### src/rtl/jtpang_objdma_if.sv
// jtpang_objdma_if: handshake and bus signals between the object DMA and the main board
// Signals:
//   cen              DMA clock enable
//   dma_go           CPU I/O strobe, rising edge starts a transfer
//   busrq_n/busak_n  Z80 bus request / acknowledge, active low
//   src_addr/src_cs  CPU video RAM read address / enable, src_dout read data
//   obj_addr/obj_din object buffer write address / data, obj_we write strobe
//   busy             transfer in progress
// Modports: master = DMA engine, slave = surrounding board
interface jtpang_objdma_if #(
    parameter int AW = 9
);
    logic          cen;
    logic          dma_go;
    logic          busrq_n;
    logic          busak_n;
    logic [11:0]   src_addr;
    logic          src_cs;
    logic [7:0]    src_dout;
    logic [AW-1:0] obj_addr;
    logic [7:0]    obj_din;
    logic          obj_we;
    logic          busy;
    modport master (
        input  cen, dma_go, busak_n, src_dout,
        output busrq_n, src_addr, src_cs, obj_addr, obj_din, obj_we, busy
    );
    modport slave (
        output cen, dma_go, busak_n, src_dout,
        input  busrq_n, src_addr, src_cs, obj_addr, obj_din, obj_we, busy
    );
endinterface

### src/rtl/jtpang_objdma.sv
// jtpang_objdma: copies the object attribute table from CPU video RAM into the object buffer
// Ports:
//   clk   system clock
//   rst_n asynchronous active-low reset
//   bus   jtpang_objdma_if.master: cen, dma_go, bus request/ack, source read port,
//         object buffer write port, busy
module jtpang_objdma #(
    parameter int          AW       = 9,
    parameter logic [11:0] SRC_BASE = 12'h000
) (
    input logic             clk,
    input logic             rst_n,
    jtpang_objdma_if.master bus
);
    typedef enum logic [2:0] {ST_IDLE, ST_REQ, ST_RD, ST_WR, ST_REL} state_t;

    state_t        r_state;
    state_t        w_next;
    logic [AW-1:0] r_idx;
    logic [AW-1:0] r_obj_addr;
    logic [7:0]    r_obj_din;
    logic          r_go_d;
    logic          r_trig;
    logic          w_rise;
    logic          w_ak_cen;
    logic          w_start;
    logic          w_wr;

    assign w_rise   = bus.dma_go & ~r_go_d;
    assign w_ak_cen = bus.cen & ~bus.busak_n;
    assign w_start  = (r_state == ST_IDLE) & bus.cen & r_trig;
    assign w_wr     = (r_state == ST_WR) & w_ak_cen;

    always_ff @(posedge clk or negedge rst_n) begin
        if (!rst_n) r_state <= ST_IDLE;
        else        r_state <= w_next;
    end

    // RD/WR only advance while the bus is granted, so a lost grant freezes the copy
    always_comb begin
        w_next = r_state;
        case (r_state)
            ST_IDLE: if (w_start)  w_next = ST_REQ;
            ST_REQ:  if (w_ak_cen) w_next = ST_RD;
            ST_RD:   if (w_ak_cen) w_next = ST_WR;
            ST_WR:   if (w_ak_cen) w_next = &r_idx ? ST_REL : ST_RD;
            ST_REL:  if (bus.cen)  w_next = ST_IDLE;
            default: w_next = ST_IDLE;
        endcase
    end

    // r_go_d resets high so a dma_go level already present at reset release is not an edge
    always_ff @(posedge clk or negedge rst_n) begin
        if (!rst_n) begin
            r_go_d     <= 1'b1;
            r_trig     <= 1'b0;
            r_idx      <= '0;
            r_obj_addr <= '0;
            r_obj_din  <= 8'h00;
        end else begin
            r_go_d <= bus.dma_go;
            if (w_start)                          r_trig <= 1'b0;
            else if (w_rise && r_state == ST_IDLE) r_trig <= 1'b1;
            if (w_start) begin
                r_idx <= '0;
            end else if (w_wr) begin
                r_idx      <= r_idx + 1'b1;
                r_obj_addr <= r_idx;
                r_obj_din  <= bus.src_dout;
            end
        end
    end

    // During WR the live index and read data drive the buffer so they are valid on the
    // strobe clk; the registered copies keep them stable until the next WR.
    always_comb begin
        bus.busrq_n  = !(r_state inside {ST_REQ, ST_RD, ST_WR});
        bus.busy     = r_state != ST_IDLE;
        bus.src_cs   = r_state inside {ST_RD, ST_WR};
        bus.src_addr = SRC_BASE + 12'(r_idx);
        bus.obj_we   = w_wr;
        bus.obj_addr = r_state == ST_WR ? r_idx : r_obj_addr;
        bus.obj_din  = r_state == ST_WR ? bus.src_dout : r_obj_din;
    end
endmodule

### src/flat_wrapper.sv
// flat-port wrapper written by rule: the top's interface ports become plain ports
module jtpang_objdma_flat 
#(
    parameter int          AW       = 9,
    parameter logic [11:0] SRC_BASE = 12'h000
)
  (clk, rst_n, bus_cen, bus_dma_go, bus_busak_n, bus_src_dout, bus_busrq_n, bus_src_addr, bus_src_cs, bus_obj_addr, bus_obj_din, bus_obj_we, bus_busy);
  jtpang_objdma_if #(.AW(AW)) bus_i ();
  input logic clk;
  input logic rst_n;
  input wire logic [$bits(bus_i.cen)-1:0] bus_cen;
  input wire logic [$bits(bus_i.dma_go)-1:0] bus_dma_go;
  input wire logic [$bits(bus_i.busak_n)-1:0] bus_busak_n;
  input wire logic [$bits(bus_i.src_dout)-1:0] bus_src_dout;
  output wire logic [$bits(bus_i.busrq_n)-1:0] bus_busrq_n;
  output wire logic [$bits(bus_i.src_addr)-1:0] bus_src_addr;
  output wire logic [$bits(bus_i.src_cs)-1:0] bus_src_cs;
  output wire logic [$bits(bus_i.obj_addr)-1:0] bus_obj_addr;
  output wire logic [$bits(bus_i.obj_din)-1:0] bus_obj_din;
  output wire logic [$bits(bus_i.obj_we)-1:0] bus_obj_we;
  output wire logic [$bits(bus_i.busy)-1:0] bus_busy;
  assign bus_i.cen = bus_cen;
  assign bus_i.dma_go = bus_dma_go;
  assign bus_i.busak_n = bus_busak_n;
  assign bus_i.src_dout = bus_src_dout;
  assign bus_busrq_n = bus_i.busrq_n;
  assign bus_src_addr = bus_i.src_addr;
  assign bus_src_cs = bus_i.src_cs;
  assign bus_obj_addr = bus_i.obj_addr;
  assign bus_obj_din = bus_i.obj_din;
  assign bus_obj_we = bus_i.obj_we;
  assign bus_busy = bus_i.busy;
  jtpang_objdma #(.AW(AW), .SRC_BASE(SRC_BASE)) u_core (.clk(clk), .rst_n(rst_n), .bus(bus_i));
endmodule
### config.mk
export PLATFORM = ihp-sg13g2
export DESIGN_NAME = jtpang_objdma_flat
export DESIGN_NICKNAME = d
export VERILOG_FILES = /design/src/rtl/jtpang_objdma_if.sv /design/src/rtl/jtpang_objdma.sv /design/src/flat_wrapper.sv
export SDC_FILE = /design/constraint.sdc
export NUM_CORES = 1
export LEC_CHECK = 0
export BUFFER_PORTS_ARGS = -buffer_cell sg13g2_buf_2
export CORE_ASPECT_RATIO = 1.2
export CORE_UTILIZATION = 45
export CTS_CLUSTER_DIAMETER = 40
export CTS_CLUSTER_SIZE = 6
export DETAILED_ROUTE_END_ITERATION = 8
export PLACE_DENSITY = 0.7
export SLEW_MARGIN = 0
export SYNTH_ARGS = -nofsm -noshare
export SYNTH_HDL_FRONTEND = slang
export SYNTH_SLANG_ARGS = --single-unit
### constraint.sdc
create_clock -name clk -period 2.75 [get_ports clk]
set_input_delay 0.55 -clock clk [delete_from_list [all_inputs] [get_ports clk]]
set_output_delay 0.55 -clock clk [all_outputs]
set_load 0.02 [all_outputs]
Word level (Yosys, flattened, before mapping). Index checks and enable logic that the tools add are counted.

Flip-flop bits (word level): 31. Logic and storage cells: 48.

Add/sub/neg operators: 1. Equality and inequality tests: 9. Mux-type cells: 13. Bitwise gates (word level): 8. Reduce and logical (&&, ||, !) cells: 11.

Operators by type and width (count): two-way mux 9 bit (3); two-way mux 3 bit (6); case mux 3 bit (5 select lines) (1); adder 9 x 1 -> 9 bit (second input constant) (1); AND reduction 9 bit (1); two-way mux 8 bit (1); inequality test 2 x 1 -> 1 bit (second input constant) (4); == test 3 x 2 -> 1 bit (second input constant) (2); nonzero test 2 bit (3); nonzero test 3 bit (2); bitwise AND 1 bit (5); AND reduction 5 bit (1); == test 3 x 1 -> 1 bit (second input constant) (1); == test 3 bit (second input constant) (1); logical NOT 3 bit (1); NOT 1 bit (3); two-way mux 1 bit (2); inequality test 2 bit (second input constant) (1); AND reduction 2 bit (1); logical AND 1 bit (1); logical NOT 1 bit (1).

Logic depth before layout (Yosys ltp).
Word-level depth: 5. Depth in mapped cells: 5. Gate-level depth less buffers: 4.

Worst setup path after synthesis. OpenSTA, ideal clock, no wires.

Path kind: input to output. Start: in bus_cen. End: out bus_obj_we. Arrival time: 0.974 ns. Path slack: 1.226 ns. Stages: 4. Buffers on the path: 2. Cells stage by stage: nand2b_2 nor3_1 buf_4 buf_8.

Word-level cells in the longest chain between the ends: 2.

Ends and longest elaborated chain: start: declaration (RTL line flat_wrapper.sv:11) `input wire logic [$bits(bus_i.cen)-1:0] bus_cen;`; bitwise AND 1 bit (RTL line jtpang_objdma.sv:30) `assign w_ak_cen = bus.cen & ~bus.busak_n;`; bitwise AND 1 bit (RTL line jtpang_objdma.sv:32) `assign w_wr = (r_state == ST_WR) & w_ak_cen;`; end: declaration (RTL line flat_wrapper.sv:20) `output wire logic [$bits(bus_i.obj_we)-1:0] bus_obj_we;`.

No other way between the ends.

Final worst setup path.
Start: reg u_core.r_state[1]. End: out bus_obj_addr[5].

Word-level cells in the longest chain between the ends: 2.

Ends and longest elaborated chain: start: declaration (RTL line jtpang_objdma.sv:17) `state_t r_state;`; start signal: assignment (RTL line jtpang_objdma.sv:36) `else r_state <= w_next;`; == test 3 x 2 -> 1 bit (RTL line jtpang_objdma.sv:82) `bus.obj_addr = r_state == ST_WR ? r_idx : r_obj_addr;`; two-way mux 9 bit (RTL line jtpang_objdma.sv:82); end: declaration (RTL line flat_wrapper.sv:18) `output wire logic [$bits(bus_i.obj_addr)-1:0] bus_obj_addr;`.

No other way between the ends.

==> run metrics <==
clock sinks 31; DRC viols 0; Chip Width 108.3 um; share of post-route cells with drive strength above 1 0.2814; worst reg2reg startpoint u_core.r_state[2]; NumNets Final 213; first-pass GRT wire length roughly 8300 um; Ys Warns 1; worst slew pin tran 0.3295 ns; Final setup viols 0; Clk pwr share 0.151; clk buf depth 2; Fin Setup TNS 0 ns; syn_area_per_cell a little over 20 um^2; sequential-to-total area share from yosys stat 0.5235; Pint about 1.1 mW; largest net degree at the start of global routing 9; GRT Max-Usage Layer Metal2; H-tree lvl count 3; Layout fillers around 330; routed vias/inst 6.025; status complete, no violations; total power about 1.5 mW; Slew Limit Fails 0; n_taps 0; RSZ-0062 raised after global routing no; Max IR drop VDD 0.002475 V; Reg2Reg Capture Point u_core.r_obj_din[2]; TritonRoute pass-1 iters 4; Detail Route Antenna Nets 0; final hold violation count 0; clk slew on worst S/H paths approximately 0.040 ns; total number of vias approximately 1200; GP Congestion between 0.5 and 0.6; Root Buffer buf_4; startpoint types register; maximum fanout along the worst path 7; part of the power in registers 0.564; Fin Clk Skew ~0.0052 ns; die area roughly 13000 um^2; cell count of the worst hold path 2; diodes inserted 0; top cell type's share of synthesized area 0.5235; Max Cap Viol 0; Tcrit/Tclk final 0.6686; max-fanout violation count 0; R2R depth 5; pwr/cell area about 430 nW/um^2; Sw Share 0.2475; antenna violations before repair 0; Hold Crit Class register to register; Final Instance Area between 3000 and 4000 um^2; total CTS buffers 9; DR WL/cell ~26 um; Core Region about 6100 um^2; Die Ht approximately 120 um; Crit. End Element output pin; Yosys top cell by area dfrbpq_1; Synth Cell Area 2901 um^2; Final HPWL DP 4133 um; vias in the first global route 1308; WHS 0.2958 ns; FMAX approximately 0.54 GHz; port buffer count 42; TritonCTS clock tree built; Post-Route WL about 5200 um; Final min period 1.839 ns; Congestion Overflow GR 0; GRT Overall Usage 0.05655; number of synthesized register bits 31; CP Class register to output pin; Yosys cell types 29; Placed Area about 3300 um^2; post-CTS sizing 0; Worst Hold End u_core.r_trig; Pleak approximately 190 nW; Net Sw Power 361.3 uW; area delta synth->final 17.95%; # IOs 46; Metal2 Usage GRT 0.1446; Logic pwr share 0.285; Initial Util 0.4782; Worst-Skew Late Latency around 0.21 ns; Cell Rows 22; count of hold-fix buffers inserted at cts 0; r2r setup slk 1.34 ns; ys flop type dfrbpq_1; Synth Instances 140; routing usage on Metal3 0.08887; GR Util Metal4 0; min-delay src u_core.r_go_d; Commonest cells post-synth mux2_1, dfrbpq_1, inv_1, a21oi_1; Core Util, Final 0.5640; count leader, synth mux2_1; WP data arrival between 1 and 1.5 ns; initial drt markers 84; top post-synthesis cells by area dfrbpq_1, mux2_1, a21oi_1, xnor2_1, or3_1; Slew HR 0.8686; WP data required 2.20 ns; number of setup buffers added after CTS 0
-- flip-flops by register name, indices dropped and copies added, names as in the netlist --
| name | count |
|---|---|
| u_core.r_idx | 9 |
| u_core.r_trig | 1 |
| u_core.r_go_d | 1 |
| u_core.r_state | 3 |
| u_core.r_obj_addr | 9 |
| u_core.r_obj_din | 8 |
-- layer usage --
metal	routed length (um)	share of wire
Metal2	2749	0.53
Metal3	2362	0.45
Metal4	104	0.020
Metal5	0	0
-- power groups by stage --
| stage | Combinational (mW) | Sequential (mW) | Clock, mW |
|---|---|---|---|
| detailed placement | 0.423 | 0.829 | 0 |
| CTS | 0.423 | 0.824 | 0.227 |
| global placement | 0.414 | 0.827 | 0 |
| global route | 0.452 | 0.836 | 0.246 |
| floorplan | 0.289 | 0.820 | 0 |
| finish | 0.416 | 0.823 | 0.221 |
-- worst max-delay path, cell delays in order, from the launching register on --
cell and delay (ns):
dfrbpq_1 0.25, nand2_2 0.13, nor2_2 0.15, buf_1 0.23, mux2_1 0.21, buf_2 0.10
-- layout by cell type, fill, tap and decap left out, drive strengths merged, types with 2 or more instances in the layout --
master / instances
nand2: 5
nor3: 5
nand3: 4
mux2: 35
nand3b: 2
buf: 63
o21ai: 5
nor4: 4
inv: 9
a21oi: 7
dfrbpq: 31
xnor2: 4
nor2b: 2
tielo: 3
and4: 2
nor2: 6
nand2b: 3
or3: 4
-- layout make-up --
type / count / area (um^2) / area share
multi-input combinational: 93 / 1234 / 0.3605
clock inverter: 1 / 5.443 / 0.001591
clock buffer: 9 / 130.6 / 0.03818
timing repair buffer: 54 / 468.1 / 0.1368
inverter: 8 / 43.55 / 0.01273
tie: 3 / 21.77 / 0.006363
sequential: 31 / 1519 / 0.4438
-- kinds of logic (layout without fill, tap and decap cells) --
kind of cell    after synthesis  count (layout)  share of synthesized area
flops                        31              31                     0.5235
mux                          35              35                     0.2189
buf+inv                      15              72                    0.04878
simple gates                 41              41                     0.1451
other cells                   1               3                   0.002502
compound gates               13              13                    0.04126
xor+xnor                      4               4                    0.02001
-- per-stage QoR --
step,instances,worst slack (ns)
3_3_place_gp,189,1.154
6_report,199,0.9113
2_1_floorplan,142,1.226
3_5_place_dp,189,1.070
5_1_grt,199,0.7968
4_1_cts,199,0.8969
-- how the worst max path moves through the flow --
stage | startpoint | endpoint | slack, ns | cells past startpoint
floorplan | bus_cen | bus_obj_we | 1.23 | 4
global placement | bus_cen | u_core.r_obj_addr[8] | 1.15 | 6
detailed placement | bus_cen | u_core.r_obj_din[4] | 1.07 | 6
CTS | u_core.r_state[1] | bus_obj_addr[8] | 0.90 | 5
global route | u_core.r_state[1] | bus_obj_addr[4] | 0.80 | 5
finish | u_core.r_state[1] | bus_obj_addr[5] | 0.91 | 5
Power figures use the tool's default switching activity.
